==> src/rtl/spi_pkg.sv <==
`default_nettype none
// ============================================================================
//  Module      : spi_pkg
//  Description : Shared constants, types and helpers for the oversampled
//                SPI slave (byte width, synchronizer depth, mode encoding,
//                FSM state type).
//  Revision    : 1.0  initial release
// ============================================================================
package spi_pkg;

  localparam int SPI_BYTE_W      = 8;
  localparam int SPI_SYNC_STAGES = 2;

  // Mode encoding is {CPOL, CPHA}
  localparam logic [1:0] SPI_MODE0 = 2'b00;
  localparam logic [1:0] SPI_MODE1 = 2'b01;
  localparam logic [1:0] SPI_MODE2 = 2'b10;
  localparam logic [1:0] SPI_MODE3 = 2'b11;

  typedef enum logic [0:0] {
    SPI_ST_IDLE   = 1'b0,
    SPI_ST_ACTIVE = 1'b1
  } spi_state_e;

  function automatic logic [1:0] spi_mode(input logic cpol, input logic cpha);
    return {cpol, cpha};
  endfunction

endpackage
`default_nettype wire

==> src/rtl/spi_slave_allmodes_if.sv <==
`default_nettype none
// ============================================================================
//  Module      : spi_slave_allmodes_if
//  Description : Byte-wide user-side interface of the SPI slave.
//                slave modport  : mode select, TX load in; RX data and
//                                 status out.
//                master modport : the user logic driving the slave.
//  Revision    : 1.0  initial release
// ============================================================================
interface spi_slave_allmodes_if;
  import spi_pkg::*;

  logic                  i_CPOL;
  logic                  i_CPHA;
  logic [SPI_BYTE_W-1:0] i_TX_Byte;
  logic                  i_TX_DV;
  logic                  o_TX_Ready;
  logic                  o_TX_Underrun;
  logic                  o_RX_DV;
  logic [SPI_BYTE_W-1:0] o_RX_Byte;
  logic                  o_CS_Active;

  modport slave (
    input  i_CPOL, i_CPHA, i_TX_Byte, i_TX_DV,
    output o_TX_Ready, o_TX_Underrun, o_RX_DV, o_RX_Byte, o_CS_Active
  );

  modport master (
    output i_CPOL, i_CPHA, i_TX_Byte, i_TX_DV,
    input  o_TX_Ready, o_TX_Underrun, o_RX_DV, o_RX_Byte, o_CS_Active
  );

endinterface
`default_nettype wire

==> src/rtl/spi_pin_sync.sv <==
`default_nettype none
// ============================================================================
//  Module      : spi_pin_sync
//  Description : Multi-flop synchronizer for one asynchronous pin plus a
//                history flop for edge detection.
//  Ports       : i_Clk, i_Rst  system clock / synchronous active-high reset
//                i_pin         asynchronous pin
//                o_level       synchronized level (history stage)
//                o_rise/o_fall registered one-cycle edge flags
//  Revision    : 1.0  initial release
// ============================================================================
module spi_pin_sync
  import spi_pkg::*;
#(
  parameter int   STAGES  = SPI_SYNC_STAGES,
  parameter logic RST_VAL = 1'b0
) (
  input  wire  i_Clk,
  input  wire  i_Rst,
  input  wire  i_pin,
  output logic o_level,
  output logic o_rise,
  output logic o_fall
);

  logic [STAGES-1:0] r_sync;
  logic              r_hist;
  logic              r_rise;
  logic              r_fall;

  // Edge flags are registered: a pin change captured in r_sync[0] at edge N
  // shows up on o_rise/o_fall after edge N+2.
  always_ff @(posedge i_Clk) begin
    if (i_Rst) begin
      r_sync <= {STAGES{RST_VAL}};
      r_hist <= RST_VAL;
      r_rise <= 1'b0;
      r_fall <= 1'b0;
    end else begin
      r_sync <= {r_sync[STAGES-2:0], i_pin};
      r_hist <= r_sync[STAGES-1];
      r_rise <= r_sync[STAGES-1] & ~r_hist;
      r_fall <= ~r_sync[STAGES-1] & r_hist;
    end
  end

  assign o_level = r_hist;
  assign o_rise  = r_rise;
  assign o_fall  = r_fall;

endmodule
`default_nettype wire

==> src/rtl/spi_slave_allmodes.sv <==
`default_nettype none
// ============================================================================
//  Module      : spi_slave_allmodes
//  Description : Oversampled SPI slave for all four CPOL/CPHA modes, fully
//                in the system clock domain. MSB-first in both directions,
//                single-byte TX holding register, multi-byte bursts.
//  Ports       : i_Clk, i_Rst        system clock / sync active-high reset
//                io_user (slave)     mode select, TX load/ready/underrun,
//                                    RX byte/valid, CS active
//                i_SPI_Clk/MOSI/CS_n asynchronous SPI pins
//                o_SPI_MISO(_En)     MISO data and output enable
//  Revision    : 1.0  initial release
// ============================================================================
module spi_slave_allmodes
  import spi_pkg::*;
#(
  parameter int CLKS_MIN_HALF_BIT = 8
) (
  input  wire                   i_Clk,
  input  wire                   i_Rst,
  spi_slave_allmodes_if.slave   io_user,
  input  wire                   i_SPI_Clk,
  input  wire                   i_SPI_MOSI,
  input  wire                   i_SPI_CS_n,
  output logic                  o_SPI_MISO,
  output logic                  o_SPI_MISO_En
);

  localparam int CNT_W = $clog2(SPI_BYTE_W);

  // The pin-to-output path is 3 cycles; anything shorter than that per
  // half-bit cannot be tracked.
  generate
    if (CLKS_MIN_HALF_BIT < 4) begin : g_half_bit_check
      $error("CLKS_MIN_HALF_BIT too small for the 3-cycle pin latency");
    end
  endgenerate

  // --------------------------------------------------------------------------
  // Pin conditioning
  // --------------------------------------------------------------------------
  logic w_sclk_lvl, w_sclk_rise, w_sclk_fall;
  logic w_csn_lvl,  w_csn_rise,  w_csn_fall;
  logic w_mosi,     w_mosi_rise, w_mosi_fall;
  logic w_unused_pins;

  spi_pin_sync #(.RST_VAL(1'b0)) u_sync_sclk (
    .i_Clk (i_Clk), .i_Rst (i_Rst), .i_pin (i_SPI_Clk),
    .o_level (w_sclk_lvl), .o_rise (w_sclk_rise), .o_fall (w_sclk_fall)
  );

  // CS_n resets to "asserted" so that a CS_n still low after reset produces
  // no falling edge: a new frame only starts after CS_n was seen high.
  spi_pin_sync #(.RST_VAL(1'b0)) u_sync_csn (
    .i_Clk (i_Clk), .i_Rst (i_Rst), .i_pin (i_SPI_CS_n),
    .o_level (w_csn_lvl), .o_rise (w_csn_rise), .o_fall (w_csn_fall)
  );

  spi_pin_sync #(.RST_VAL(1'b0)) u_sync_mosi (
    .i_Clk (i_Clk), .i_Rst (i_Rst), .i_pin (i_SPI_MOSI),
    .o_level (w_mosi), .o_rise (w_mosi_rise), .o_fall (w_mosi_fall)
  );

  assign w_unused_pins = ^{w_sclk_lvl, w_csn_lvl, w_mosi_rise, w_mosi_fall};

  // --------------------------------------------------------------------------
  // State
  // --------------------------------------------------------------------------
  spi_state_e            r_state,     w_state_nxt;
  logic                  r_cpol,      w_cpol_nxt;
  logic                  r_cpha,      w_cpha_nxt;
  logic [CNT_W-1:0]      r_bit_cnt,   w_bit_cnt_nxt;
  logic [SPI_BYTE_W-1:0] r_rx_shift,  w_rx_shift_nxt;
  logic [SPI_BYTE_W-1:0] r_rx_byte,   w_rx_byte_nxt;
  logic                  r_rx_dv,     w_rx_dv_nxt;
  logic [SPI_BYTE_W-1:0] r_tx_shift,  w_tx_shift_nxt;
  logic                  r_miso,      w_miso_nxt;
  logic                  r_miso_en,   w_miso_en_nxt;
  logic                  r_reload,    w_reload_nxt;
  logic                  r_msb_next,  w_msb_next_nxt;
  logic [SPI_BYTE_W-1:0] r_hold,      w_hold_nxt;
  logic                  r_hold_full, w_hold_full_nxt;
  logic                  r_underrun,  w_underrun_nxt;

  logic                  w_xfer;
  logic [SPI_BYTE_W-1:0] w_xfer_byte;
  logic                  w_tx_load;
  logic                  w_sample_edge;
  logic                  w_shift_edge;

  always_ff @(posedge i_Clk) begin
    if (i_Rst) begin
      r_state     <= SPI_ST_IDLE;
      r_cpol      <= 1'b0;
      r_cpha      <= 1'b0;
      r_bit_cnt   <= '0;
      r_rx_shift  <= '0;
      r_rx_byte   <= '0;
      r_rx_dv     <= 1'b0;
      r_tx_shift  <= '0;
      r_miso      <= 1'b0;
      r_miso_en   <= 1'b0;
      r_reload    <= 1'b0;
      r_msb_next  <= 1'b0;
      r_hold      <= '0;
      r_hold_full <= 1'b0;
      r_underrun  <= 1'b0;
    end else begin
      r_state     <= w_state_nxt;
      r_cpol      <= w_cpol_nxt;
      r_cpha      <= w_cpha_nxt;
      r_bit_cnt   <= w_bit_cnt_nxt;
      r_rx_shift  <= w_rx_shift_nxt;
      r_rx_byte   <= w_rx_byte_nxt;
      r_rx_dv     <= w_rx_dv_nxt;
      r_tx_shift  <= w_tx_shift_nxt;
      r_miso      <= w_miso_nxt;
      r_miso_en   <= w_miso_en_nxt;
      r_reload    <= w_reload_nxt;
      r_msb_next  <= w_msb_next_nxt;
      r_hold      <= w_hold_nxt;
      r_hold_full <= w_hold_full_nxt;
      r_underrun  <= w_underrun_nxt;
    end
  end

  // --------------------------------------------------------------------------
  // Edge roles from the latched mode
  // --------------------------------------------------------------------------
  always_comb begin
    w_sample_edge = 1'b0;
    w_shift_edge  = 1'b0;
    case (spi_mode(r_cpol, r_cpha))
      SPI_MODE0: begin w_sample_edge = w_sclk_rise; w_shift_edge = w_sclk_fall; end
      SPI_MODE1: begin w_sample_edge = w_sclk_fall; w_shift_edge = w_sclk_rise; end
      SPI_MODE2: begin w_sample_edge = w_sclk_fall; w_shift_edge = w_sclk_rise; end
      SPI_MODE3: begin w_sample_edge = w_sclk_rise; w_shift_edge = w_sclk_fall; end
      default:   begin w_sample_edge = 1'b0;        w_shift_edge = 1'b0;        end
    endcase
  end

  // --------------------------------------------------------------------------
  // TX holding register. A transfer always takes the current contents (or
  // 0x00 when empty); a load is only possible while empty.
  // --------------------------------------------------------------------------
  always_comb begin
    w_xfer_byte     = r_hold_full ? r_hold : '0;
    w_tx_load       = io_user.i_TX_DV & ~r_hold_full;
    w_hold_nxt      = w_tx_load ? io_user.i_TX_Byte : r_hold;
    w_hold_full_nxt = w_tx_load | (r_hold_full & ~w_xfer);
    w_underrun_nxt  = w_xfer & ~r_hold_full;
  end

  // --------------------------------------------------------------------------
  // Frame FSM and shift datapath
  // --------------------------------------------------------------------------
  always_comb begin
    w_state_nxt    = r_state;
    w_cpol_nxt     = r_cpol;
    w_cpha_nxt     = r_cpha;
    w_bit_cnt_nxt  = r_bit_cnt;
    w_rx_shift_nxt = r_rx_shift;
    w_rx_byte_nxt  = r_rx_byte;
    w_rx_dv_nxt    = 1'b0;
    w_tx_shift_nxt = r_tx_shift;
    w_miso_nxt     = r_miso;
    w_miso_en_nxt  = r_miso_en;
    w_reload_nxt   = r_reload;
    w_msb_next_nxt = r_msb_next;
    w_xfer         = 1'b0;

    case (r_state)
      SPI_ST_IDLE: begin
        w_miso_en_nxt = 1'b0;
        if (w_csn_fall) begin
          w_state_nxt    = SPI_ST_ACTIVE;
          w_cpol_nxt     = io_user.i_CPOL;
          w_cpha_nxt     = io_user.i_CPHA;
          w_bit_cnt_nxt  = '0;
          w_reload_nxt   = 1'b0;
          // With CPHA=1 the first leading edge re-presents the MSB instead
          // of shifting; driving it already now keeps MISO defined early.
          w_msb_next_nxt = io_user.i_CPHA;
          w_xfer         = 1'b1;
          w_tx_shift_nxt = w_xfer_byte;
          w_miso_nxt     = w_xfer_byte[SPI_BYTE_W-1];
          w_miso_en_nxt  = 1'b1;
        end
      end

      SPI_ST_ACTIVE: begin
        if (w_csn_rise) begin
          // Partial byte is dropped; the holding register is untouched.
          w_state_nxt    = SPI_ST_IDLE;
          w_bit_cnt_nxt  = '0;
          w_miso_en_nxt  = 1'b0;
          w_reload_nxt   = 1'b0;
          w_msb_next_nxt = 1'b0;
        end else begin
          if (w_sample_edge) begin
            w_rx_shift_nxt = {r_rx_shift[SPI_BYTE_W-2:0], w_mosi};
            w_bit_cnt_nxt  = r_bit_cnt + 1'b1;
            if (r_bit_cnt == CNT_W'(SPI_BYTE_W - 1)) begin
              w_rx_byte_nxt = {r_rx_shift[SPI_BYTE_W-2:0], w_mosi};
              w_rx_dv_nxt   = 1'b1;
              w_reload_nxt  = 1'b1;
            end
          end
          if (w_shift_edge) begin
            if (r_msb_next) begin
              w_miso_nxt     = r_tx_shift[SPI_BYTE_W-1];
              w_msb_next_nxt = 1'b0;
            end else if (r_reload) begin
              // Byte boundary inside a burst
              w_xfer         = 1'b1;
              w_tx_shift_nxt = w_xfer_byte;
              w_miso_nxt     = w_xfer_byte[SPI_BYTE_W-1];
              w_reload_nxt   = 1'b0;
            end else begin
              w_tx_shift_nxt = {r_tx_shift[SPI_BYTE_W-2:0], 1'b0};
              w_miso_nxt     = r_tx_shift[SPI_BYTE_W-2];
            end
          end
        end
      end

      default: begin
        w_state_nxt = SPI_ST_IDLE;
      end
    endcase
  end

  // --------------------------------------------------------------------------
  // Outputs
  // --------------------------------------------------------------------------
  assign io_user.o_TX_Ready    = ~r_hold_full;
  assign io_user.o_TX_Underrun = r_underrun;
  assign io_user.o_RX_DV       = r_rx_dv;
  assign io_user.o_RX_Byte     = r_rx_byte;
  assign io_user.o_CS_Active   = (r_state == SPI_ST_ACTIVE);
  assign o_SPI_MISO            = r_miso;
  assign o_SPI_MISO_En         = r_miso_en;

endmodule
`default_nettype wire

==> src/flat_wrapper.sv <==
// flat-port wrapper written by rule: the top's interface ports become plain ports
module spi_slave_allmodes_flat import spi_pkg::*;
#(
  parameter int CLKS_MIN_HALF_BIT = 8
)
  (i_Clk, i_Rst, i_SPI_Clk, i_SPI_MOSI, i_SPI_CS_n, o_SPI_MISO, o_SPI_MISO_En, io_user_i_CPOL, io_user_i_CPHA, io_user_i_TX_Byte, io_user_i_TX_DV, io_user_o_TX_Ready, io_user_o_TX_Underrun, io_user_o_RX_DV, io_user_o_RX_Byte, io_user_o_CS_Active);
  spi_slave_allmodes_if io_user_i ();
  input  wire i_Clk;
  input  wire i_Rst;
  input  wire i_SPI_Clk;
  input  wire i_SPI_MOSI;
  input  wire i_SPI_CS_n;
  output logic o_SPI_MISO;
  output logic o_SPI_MISO_En;
  input wire logic [$bits(io_user_i.i_CPOL)-1:0] io_user_i_CPOL;
  input wire logic [$bits(io_user_i.i_CPHA)-1:0] io_user_i_CPHA;
  input wire logic [$bits(io_user_i.i_TX_Byte)-1:0] io_user_i_TX_Byte;
  input wire logic [$bits(io_user_i.i_TX_DV)-1:0] io_user_i_TX_DV;
  output wire logic [$bits(io_user_i.o_TX_Ready)-1:0] io_user_o_TX_Ready;
  output wire logic [$bits(io_user_i.o_TX_Underrun)-1:0] io_user_o_TX_Underrun;
  output wire logic [$bits(io_user_i.o_RX_DV)-1:0] io_user_o_RX_DV;
  output wire logic [$bits(io_user_i.o_RX_Byte)-1:0] io_user_o_RX_Byte;
  output wire logic [$bits(io_user_i.o_CS_Active)-1:0] io_user_o_CS_Active;
  assign io_user_i.i_CPOL = io_user_i_CPOL;
  assign io_user_i.i_CPHA = io_user_i_CPHA;
  assign io_user_i.i_TX_Byte = io_user_i_TX_Byte;
  assign io_user_i.i_TX_DV = io_user_i_TX_DV;
  assign io_user_o_TX_Ready = io_user_i.o_TX_Ready;
  assign io_user_o_TX_Underrun = io_user_i.o_TX_Underrun;
  assign io_user_o_RX_DV = io_user_i.o_RX_DV;
  assign io_user_o_RX_Byte = io_user_i.o_RX_Byte;
  assign io_user_o_CS_Active = io_user_i.o_CS_Active;
  spi_slave_allmodes #(.CLKS_MIN_HALF_BIT(CLKS_MIN_HALF_BIT)) u_core (.i_Clk(i_Clk), .i_Rst(i_Rst), .io_user(io_user_i), .i_SPI_Clk(i_SPI_Clk), .i_SPI_MOSI(i_SPI_MOSI), .i_SPI_CS_n(i_SPI_CS_n), .o_SPI_MISO(o_SPI_MISO), .o_SPI_MISO_En(o_SPI_MISO_En));
endmodule
==> config.mk <==
export PLATFORM = asap7
export DESIGN_NAME = spi_slave_allmodes_flat
export DESIGN_NICKNAME = d
export VERILOG_FILES = /design/src/rtl/spi_pkg.sv /design/src/rtl/spi_slave_allmodes_if.sv /design/src/rtl/spi_pin_sync.sv /design/src/rtl/spi_slave_allmodes.sv /design/src/flat_wrapper.sv
export SDC_FILE = /design/constraint.sdc
export NUM_CORES = 1
export LEC_CHECK = 0
export BUFFER_PORTS_ARGS = -buffer_cell BUFx2_ASAP7_75t_R
export CAP_MARGIN = 5
export CORE_MARGIN = 1
export CORE_UTILIZATION = 40
export CORNER = TC
export CTS_BUF_LIST = BUFx16f_ASAP7_75t_R
export DETAILED_ROUTE_END_ITERATION = 16
export GPL_TIMING_DRIVEN = 1
export SYNTH_ARGS = -nofsm -noshare
export SYNTH_HDL_FRONTEND = slang
export SYNTH_SLANG_ARGS = --single-unit
==> constraint.sdc <==
# times in ps, capacitances in fF
create_clock -name i_Clk -period 310 [get_ports i_Clk]
set_input_delay 0 -clock i_Clk [delete_from_list [all_inputs] [get_ports i_Clk]]
set_output_delay 0 -clock i_Clk [all_outputs]
set_load 1 [all_outputs]
==> out/metrics.yaml, run 1 <==
max_cap_viol_count: 0
ys_async_sr_fraction: 0
final_cell_mix: "DFFHQNx1, BUFx2, NAND2x1"
coreArea_sq_um: 84.8
hp-class: "input pin to register"
htree_levels: 3
gp_congestion: 0.547
fin_crit_ps: 277
use_m3: 0.110
cp-end-kind: "register"
syn_area_per_cell_sq_um: 0.137
grt_max_degree: 33
synth_comb_area_leader: "compound AO/OA/AOI/OAI gates"
yosys.area.top_type: "DFFHQNx1"
syn_nets: 268
antenna_left: 0
gr-usage-all-layers: 0.0585
synth.cell_area_sq_um: 34.5
viasPerCell: 5.92
vias: 2250
finalSetupTns_ps: 0
rows: 34
clock_latency_ps: 47
critPathCapture: "u_core.r_bit_cnt[0]$_SDFFE_PP0P_"
slew_headroom: 0.542
hold_viol: 0
totalWireLength_um: 557
areaGrowthSynthToFinish_pct: 23.8
grt_setup_unrepaired: "false"
synth.distinct_cells: 24
hp-start: "io_user_i_TX_Byte[2]"
cts_inserted_buffers: 9
path_delay_family: "simple AND/OR/NAND/NOR gates"
grt_pass1_vias: 2178
num_antenna_cells: 0
synth_compound_area_frac: 0.223
layout.nets: 323
synth_xor_area_frac: 0.0144
nFillCells: 440
ctsResizeCount: 0
place_inst: 345
tightest_slew_ps: 147
p_total_uw: 569
globalRouteOverflowTotal: 0
final_layout_size_suffix_gt1_frac: 0.394
drv_slew: 0
clock-sinks: 57
drtPass1Iterations: 4
syn_inst: 252
dp_slack_ps: 32.5
hpwl_um: 381
final_common_cell: "DFFHQNx1"
cts_tree: "built"
die_x_um: 11.3
r2r_start: "u_core.r_cpha$_SDFFE_PP0P_"
fmax_mhz: 3610
cp_num_buf_inv: 1
ys.flop_type: "DFFHQNx1"
start_util: 0.407
synth_seq_cells: 57
reg2reg_to: "u_core.r_bit_cnt[0]$_SDFFE_PP0P_"
path_cells: "XOR2x2 > OR4x1 > BUFx3 > NAND2x1 > AO32x1 > AND2x2"
die_height_um: 11.3
path_class: "register to register"
p_leak_nw: 41.6
top_usage_layer: "M2"
drc: 0
p_per_area_mw_per_mm2: 13300
synth_adder_area_share: 0
cts-root-buf: "BUFx16f"
setup_slack_ps: 33.3
setup_viol: 0
yosys.area_share.simple: 0.200
worst-path-stages: 6
max_stage_delay_ps: 63
cp-start-kind: "register"
status: "complete, no violations"
r2r_slack_ps: 33
drt-initial-drc-count: 35
drt-wirelength-per-cell_um: 1.47
use_m2: 0.124
cts_max_path_buffers: 2
crit_slowest_cell: "DFFHQNx1"
postLayoutCellArea_sq_um: 42.7
finClkSkew_ps: 3.57
ios: 30
m4_usage: 0.0274
cp_max_fo: 8
reg2reg_depth: 6
io_buffers: 29
cp.arrival_ps: 309
yosysTopAreaCellShare: 0.482
required_ps: 342
final_cells: 380
grt_pass1_wl_um: 926
dieArea_sq_um: 127
dpl_cell_area_sq_um: 38.0
yosys_warnings: 1
synth-seq-area-share: 0.482
ir_drop_uv: 3320
crit_start: "u_core.r_cpha$_SDFFE_PP0P_"
fin_crit_sh: 0.892
clkTransAtPathRegs_ps: 10
synthTopCellsByArea: "DFFHQNx1, OA211x2, NAND2x1"
[through the flow]
step	util	hold slack, ps
after global routing	0.503	1.63
after detailed placement	0.448	22.9
final	0.503	3.41
after global placement	0.448	22.6
after CTS	0.503	2.80
after floorplan	-	-3.02
[registers in the layout, summed over array words and instances (netlist names), 2 cells and up]
| register | flops |
|---|---|
| u_core.r_tx_shift | 8 |
| u_core.u_sync_csn.r_sync | 2 |
| u_core.r_rx_shift | 7 |
| u_core.u_sync_sclk.r_sync | 2 |
| u_core.r_hold | 8 |
| u_core.io_user.o_RX_Byte | 8 |
| u_core.r_bit_cnt | 3 |
| u_core.u_sync_mosi.r_sync | 2 |
[how the worst min path moves through the flow]
stage / endpoint / slack (ps) / depth (start not counted)
2_1_floorplan: u_core.u_sync_csn.o_level$_SDFF_PP0_ / -3 / 1
3_3_place_gp: u_core.u_sync_mosi.r_sync[0]$_SDFF_PP0_ / 23 / 2
3_5_place_dp: u_core.u_sync_mosi.r_sync[0]$_SDFF_PP0_ / 23 / 2
4_1_cts: u_core.r_hold[2]$_SDFFE_PP0P_ / 3 / 3
5_1_grt: u_core.r_hold[0]$_SDFFE_PP0P_ / 2 / 3
6_report: u_core.r_hold[2]$_SDFFE_PP0P_ / 3 / 3
[cells in the mapped netlist (3+ instances only)]
library cell	instances
AND2x2	13
AND3x1	6
AO21x1	18
AOI21x1	4
BUFx2	7
BUFx3	3
DFFHQNx1	57
INVx1	30
NAND2x1	35
NOR2x1	8
OA211x2	31
OA21x2	4
OAI21x1	8
OR3x1	10
OR4x1	5
[layer usage]
layer	wire, um	vias to the layer above
M7	0	-
M6	0	0
M5	23	0
M4	37	29
M3	257	94
M2	238	1166
M1	-	961
[what timing repair did]
| item | in CTS | in global routing |
|---|---|---|
| setup buffers | 0 | 0 |
| hold buffers | 19 | 0 |
| endpoints found under the hold margin | 15 | 0 |
[area by class of cell]
class	count	area, sq um	area share
sequential	57	16.6	0.389
multi-input combinational	151	15.1	0.354
timing repair buffer	58	4.37	0.102
clock buffer	9	2.89	0.0676
tap	68	1.98	0.0465
inverter	30	1.31	0.0307
clock inverter	7	0.394	0.00922
[report_power, final]
group | internal, mW | switching, mW
Clock | 0.203 | 0.103
Combinational | 0.0166 | 0.0149
Sequential | 0.228 | 0.00424
[cell families (layout without fill, tap and decap cells)]
kind of cell           count (synthesis)  in the layout
XOR/XNOR                               3              3
AND/OR/NAND/NOR                       78             78
AO/OA/AOI/OAI                         70             70
flip-flops                            57             57
buffers and inverters                 44            104
[worst reg2reg max path: stages (launching register included)]
cell and delay [ps]:
DFFHQNx1 63, XOR2x2 41, OR4x1 43, BUFx3 28, NAND2x1 32, AO32x1 36
AND2x2 21
No activity file was read; power rests on OpenSTA's default activity.
==> run 2: changes to the inputs <==
- BUFFER_PORTS_ARGS: -buffer_cell BUFx2_ASAP7_75t_R -> -buffer_cell BUFx3_ASAP7_75t_R
- CORE_UTILIZATION: 40 -> 45
- PLACE_DENSITY: not set -> 0.66
==> out/metrics.yaml, run 2 (synthesis gave the netlist of run 1 again) <==
max_stage_delay_ps: 63  # about the same
grt_pass1_vias: 2174  # -0.18%
grt_pass1_wl_um: 926  # unchanged
final_cell_mix: "DFFHQNx1, BUFx3, NAND2x1"
io_buffers: 29  # unchanged
cp.arrival_ps: 317  # +8 ps
cts_inserted_buffers: 9  # unchanged
final_common_cell: "DFFHQNx1"
ir_drop_uv: 4980  # +50%
cts_max_path_buffers: 2  # unchanged
drc: 0  # unchanged
dpl_cell_area_sq_um: 38.2  # +0.58%
cts-root-buf: "BUFx16f"
whs_ps: 2.81  # -0.594 ps
finalSetupTns_ps: 0  # unchanged
nFillCells: 396  # -10%
cts_tree: "built"
totalWireLength_um: 547  # -1.8%
cts_setup_buffers: 0  # unchanged
gp_congestion: 0.507  # -7.4%
multi_input_area_sq_um: 15.1  # unchanged
cp-start-kind: "register"
fin_crit_sh: 0.921  # +0.0289
cp_num_buf_inv: 1  # unchanged
clock_latency_ps: 46  # about the same
hp-class: "input pin to register"
grt_max_degree: 27  # -18%
tightest_slew_ps: 149  # +1.97 ps
areaGrowthSynthToFinish_pct: 24.6
grt_setup_unrepaired: "false"
layout.nets: 324  # +0.31%
path_delay_family: "compound AO/OA/AOI/OAI gates"
fmax_mhz: 3500  # -3.1%
p_per_area_mw_per_mm2: 13200  # -1.2%
postLayoutCellArea_sq_um: 43.0  # +0.72%
final_layout_size_suffix_gt1_frac: 0.394  # unchanged
fin_crit_ps: 286  # +8.94 ps
cp-end-kind: "register"
hold_viol: 0  # unchanged
rows: 32  # -5.9%
required_ps: 341  # about the same
hp-start: "io_user_i_TX_Byte[6]"
antenna_left: 0  # unchanged
globalRouteOverflowTotal: 0  # unchanged
finClkSkew_ps: 3.32  # -0.245 ps
status: "complete, no violations"
die_height_um: 10.8  # -4.7%
dieArea_sq_um: 116  # -9.2%
crit_slowest_cell: "DFFHQNx1"
die_x_um: 10.8  # -4.7%
drv_slew: 0  # unchanged
path_class: "register to register"
drtPass1Iterations: 4  # unchanged
regArea_sq_um: 16.6  # unchanged
start_util: 0.459  # +0.0523
cp_max_fo: 10  # +2
max_cap_viol_count: 0  # unchanged
gr-usage-all-layers: 0.0650  # +0.00648
clock-sinks: 57  # unchanged
num_antenna_cells: 0  # unchanged
drt-initial-drc-count: 56  # +60%
htree_levels: 3  # unchanged
slew_headroom: 0.536  # -0.00615
crit_start: "u_core.r_cpha$_SDFFE_PP0P_"
viasPerCell: 5.97  # +0.88%
vias: 2246  # -0.18%
p_leak_nw: 43.0  # +3.4%
drt-wirelength-per-cell_um: 1.45  # -0.75%
hpwl_um: 377  # -1.0%
clkTransAtPathRegs_ps: 9  # about the same
r2r_start: "u_core.r_cpha$_SDFFE_PP0P_"
ios: 30  # unchanged
path_cells: "XOR2x2 > OR4x1 > AO32x1 > BUFx3 > NAND2x1 > OA211x2"
coreArea_sq_um: 75.1  # -11%
setup_viol: 0  # unchanged
==> run 2: changes by cell type in the layout (fill, tap and decap cells not counted) <==
cell	previous run	this run
BUFx3	10	38
BUFx2	48	21
INVx2	6	5
==> run 2: report_power, final <==
group	switching (mW)	internal, mW	total [mW]
logic	0.0149	0.0180	0.0329
clock network	0.0990	0.202	0.301
registers	0.00434	0.228	0.232
==> run 2: timing repair <==
| item | 4_1_cts | 5_1_grt |
|---|---|---|
| hold buffers | 21 | 0 |
| endpoints found under the hold margin | 24 | 0 |
| gates resized for setup | 0 | 0 |
| setup endpoints to repair | 0 | 0 |
==> run 2: worst paths after layout <==
path | slack, ps | cells after the start | endpoint
worst min-delay path | 3 | 3 | u_core.r_hold[6]$_SDFFE_PP0P_
worst max-delay path | 24 | 6 | u_core.r_tx_shift[5]$_SDFFE_PP0P_
worst min register to register | 49 | 1 | u_core.u_sync_mosi.r_sync[1]$_SDFF_PP0_
worst max register to register | 24 | 6 | u_core.r_tx_shift[5]$_SDFFE_PP0P_
==> run 2: per-layer routing <==
layer / global-route usage / vias up / wire length [um]
M6: 0 / 0 / 0
M3: 0.118 / 102 / 250
M5: 0.0354 / 0 / 28
M1: - / 962 / -
M4: 0.0247 / 29 / 39
M7: 0 / - / 0
M2: 0.143 / 1153 / 228
==> run 2: cell type report <==
type | count | share of cell area
repair buffers | 59 | 0.113
multi-input cells | 151 | 0.351
clock buffers | 9 | 0.0672
inverters | 30 | 0.0305
flip-flops and latches | 57 | 0.387
clock inverters | 6 | 0.00780
well taps | 64 | 0.0434
==> run 2: through the flow <==
stage | std cells | setup WS [ps] | total power, mW | util
2_1_floorplan | 252 | 26.7 | 0.258 | -
3_3_place_gp | 340 | 28.4 | 0.265 | 0.509
3_5_place_dp | 340 | 22.6 | 0.265 | 0.509
4_1_cts | 376 | 23.8 | 0.569 | 0.572
5_1_grt | 376 | 17.0 | 0.578 | 0.572
6_report | 376 | 24.4 | 0.566 | 0.572
==> run 2: worst min-delay path, cell delays in order <==
cell     delay (ps)
BUFx2            15
BUFx3            16
OA211x2          29
==> run 3: changes to the inputs <==
- CORE_MARGIN: 1 -> 2
==> out/metrics.yaml, run 3 (synthesis gave the netlist of run 1 again) <==
die_height_um: 12.8  # +19%
ios: 30  # unchanged
antenna_left: 0  # unchanged
hold_viol: 0  # unchanged
cts-root-buf: "BUFx16f"
drt-initial-drc-count: 56  # unchanged
cts_max_path_buffers: 2  # unchanged
cp.arrival_ps: 320  # +3 ps
min_to: "u_core.r_hold[2]$_SDFFE_PP0P_"
cp_max_fo: 8  # -2
grt_max_degree: 19  # -30%
drt-wirelength-per-cell_um: 1.58  # +8.8%
hp-start: "io_user_i_TX_Byte[2]"
cts_inserted_buffers: 9  # unchanged
finalSetupTns_ps: 0  # unchanged
path_cells: "XOR2x2 > OR4x1 > AO32x1 > BUFx6f > NAND2x1 > OA211x2"
final_cell_mix: "DFFHQNx1, BUFx3, NAND2x1"
path_delay_family: "compound AO/OA/AOI/OAI gates"
cp-start-kind: "register"
vias: 2285  # +1.7%
gr-usage-all-layers: 0.0478  # -0.0171
die_x_um: 12.8  # +19%
r2r_start: "u_core.r_cpol$_SDFFE_PP0P_"
crit_slowest_cell: "DFFHQNx1"
drv_slew: 0  # unchanged
ctsResizeCount: 0  # unchanged
cp_num_buf_inv: 1  # unchanged
globalRouteOverflowTotal: 0  # unchanged
layout.nets: 325  # +0.31%
num_antenna_cells: 0  # unchanged
clkTransAtPathRegs_ps: 10  # about the same
gp_congestion: 0.533  # +5.2%
fmax_mhz: 3460  # -1.3%
drtPass1Iterations: 4  # unchanged
viasPerCell: 6.08  # +1.7%
grt_pass1_vias: 2262  # +4.0%
slew_headroom: 0.543  # +0.00725
cp-end-kind: "register"
io_buffers: 29  # unchanged
status: "complete, no violations"
path_class: "register to register"
setup_viol: 0  # unchanged
hp-class: "input pin to register"
reg2reg_to: "u_core.r_tx_shift[2]$_SDFFE_PP0P_"
regArea_sq_um: 16.6  # unchanged
drc: 0  # unchanged
reg2reg_depth: 6  # unchanged
r2r_slack_ps: 21  # -4 ps
clock_latency_ps: 47  # about the same
p_leak_nw: 43.4  # +1.0%
coreArea_sq_um: 72.8  # -3.1%
cts_tree: "built"
final_common_cell: "DFFHQNx1"
multi_input_area_sq_um: 15.1  # unchanged
p_per_area_mw_per_mm2: 13300  # +1.0%
whs_ps: 3.60  # +0.788 ps
tightest_slew_ps: 146  # -2.32 ps
finClkSkew_ps: 3.94  # +0.611 ps
required_ps: 341  # about the same
cts_setup_buffers: 0  # unchanged
max_stage_delay_ps: 63  # about the same
worstHoldPathCells: 3  # unchanged
hpwl_um: 414  # +9.9%
grt_pass1_wl_um: 1010  # +8.7%
cts_hold_buf: 21  # unchanged
clock-sinks: 57  # unchanged
rows: 31  # -3.1%
ir_drop_uv: 4580  # -8.1%
start_util: 0.474  # +0.0148
grt_setup_unrepaired: "false"
nFillCells: 403  # +1.8%
max_cap_viol_count: 0  # unchanged
crit_start: "u_core.r_cpol$_SDFFE_PP0P_"
fin_crit_sh: 0.933  # +0.0122
final_layout_size_suffix_gt1_frac: 0.401  # +0.00704
dieArea_sq_um: 163  # +41%
htree_levels: 3  # unchanged
areaGrowthSynthToFinish_pct: 25.2
totalWireLength_um: 595  # +8.8%
fin_crit_ps: 289  # +3.77 ps
==> run 3: metrics by stage <==
step	area, sq um	worst slack, ps	util	power [mW]	cells
6_report	43.2	20.6	0.593	0.575	376
5_1_grt	43.2	12.0	0.593	0.589	376
4_1_cts	43.2	20.7	0.593	0.578	376
3_5_place_dp	38.3	20.0	0.527	0.266	339
3_3_place_gp	38.3	21.6	0.527	0.266	339
2_1_floorplan	34.5	26.7	-	0.258	252
==> run 3: worst max-delay path by stage <==
stage	endpoint	cells past startpoint	slack, ps
after detailed placement	u_core.r_tx_shift[2]$_SDFFE_PP0P_	6	20
after floorplan	u_core.io_user.o_RX_Byte[7]$_SDFFE_PP0P_	8	27
after global routing	u_core.r_tx_shift[5]$_SDFFE_PP0P_	6	12
after global placement	u_core.r_tx_shift[1]$_SDFFE_PP0P_	6	22
after CTS	u_core.r_tx_shift[2]$_SDFFE_PP0P_	6	21
final	u_core.r_tx_shift[2]$_SDFFE_PP0P_	6	21
==> run 3: cell type report <==
class / count / area share
Clock inverter: 7 / 0.0105
Tap cell: 62 / 0.0419
Multi-Input combinational cell: 151 / 0.350
Sequential cell: 57 / 0.385
Clock buffer: 9 / 0.0668
Timing Repair Buffer: 60 / 0.116
Inverter: 30 / 0.0304
==> run 3: worst min-delay path: cells and delay by family <==
| family | cells | cell delay (ps) |
|---|---|---|
| buffers and inverters | 2 | 31 |
| AOI/OAI and AO/OA | 1 | 29 |
==> run 3: routing by layer <==
metal  routed length (um)  global-route usage  up-vias
M1                      -                   -      965
M2                    250               0.101     1214
M3                    282              0.0895       81
M4                     42              0.0246       25
M5                     20              0.0195        0
M6                      0                   0        0
M7                      0                   0        -
==> run 3: report_power, final <==
part / internal, mW / leakage (nW) / switching, mW
clock: 0.205 / 5.04 / 0.105
combinational: 0.0184 / 25.8 / 0.0153
sequential: 0.228 / 12.6 / 0.00423
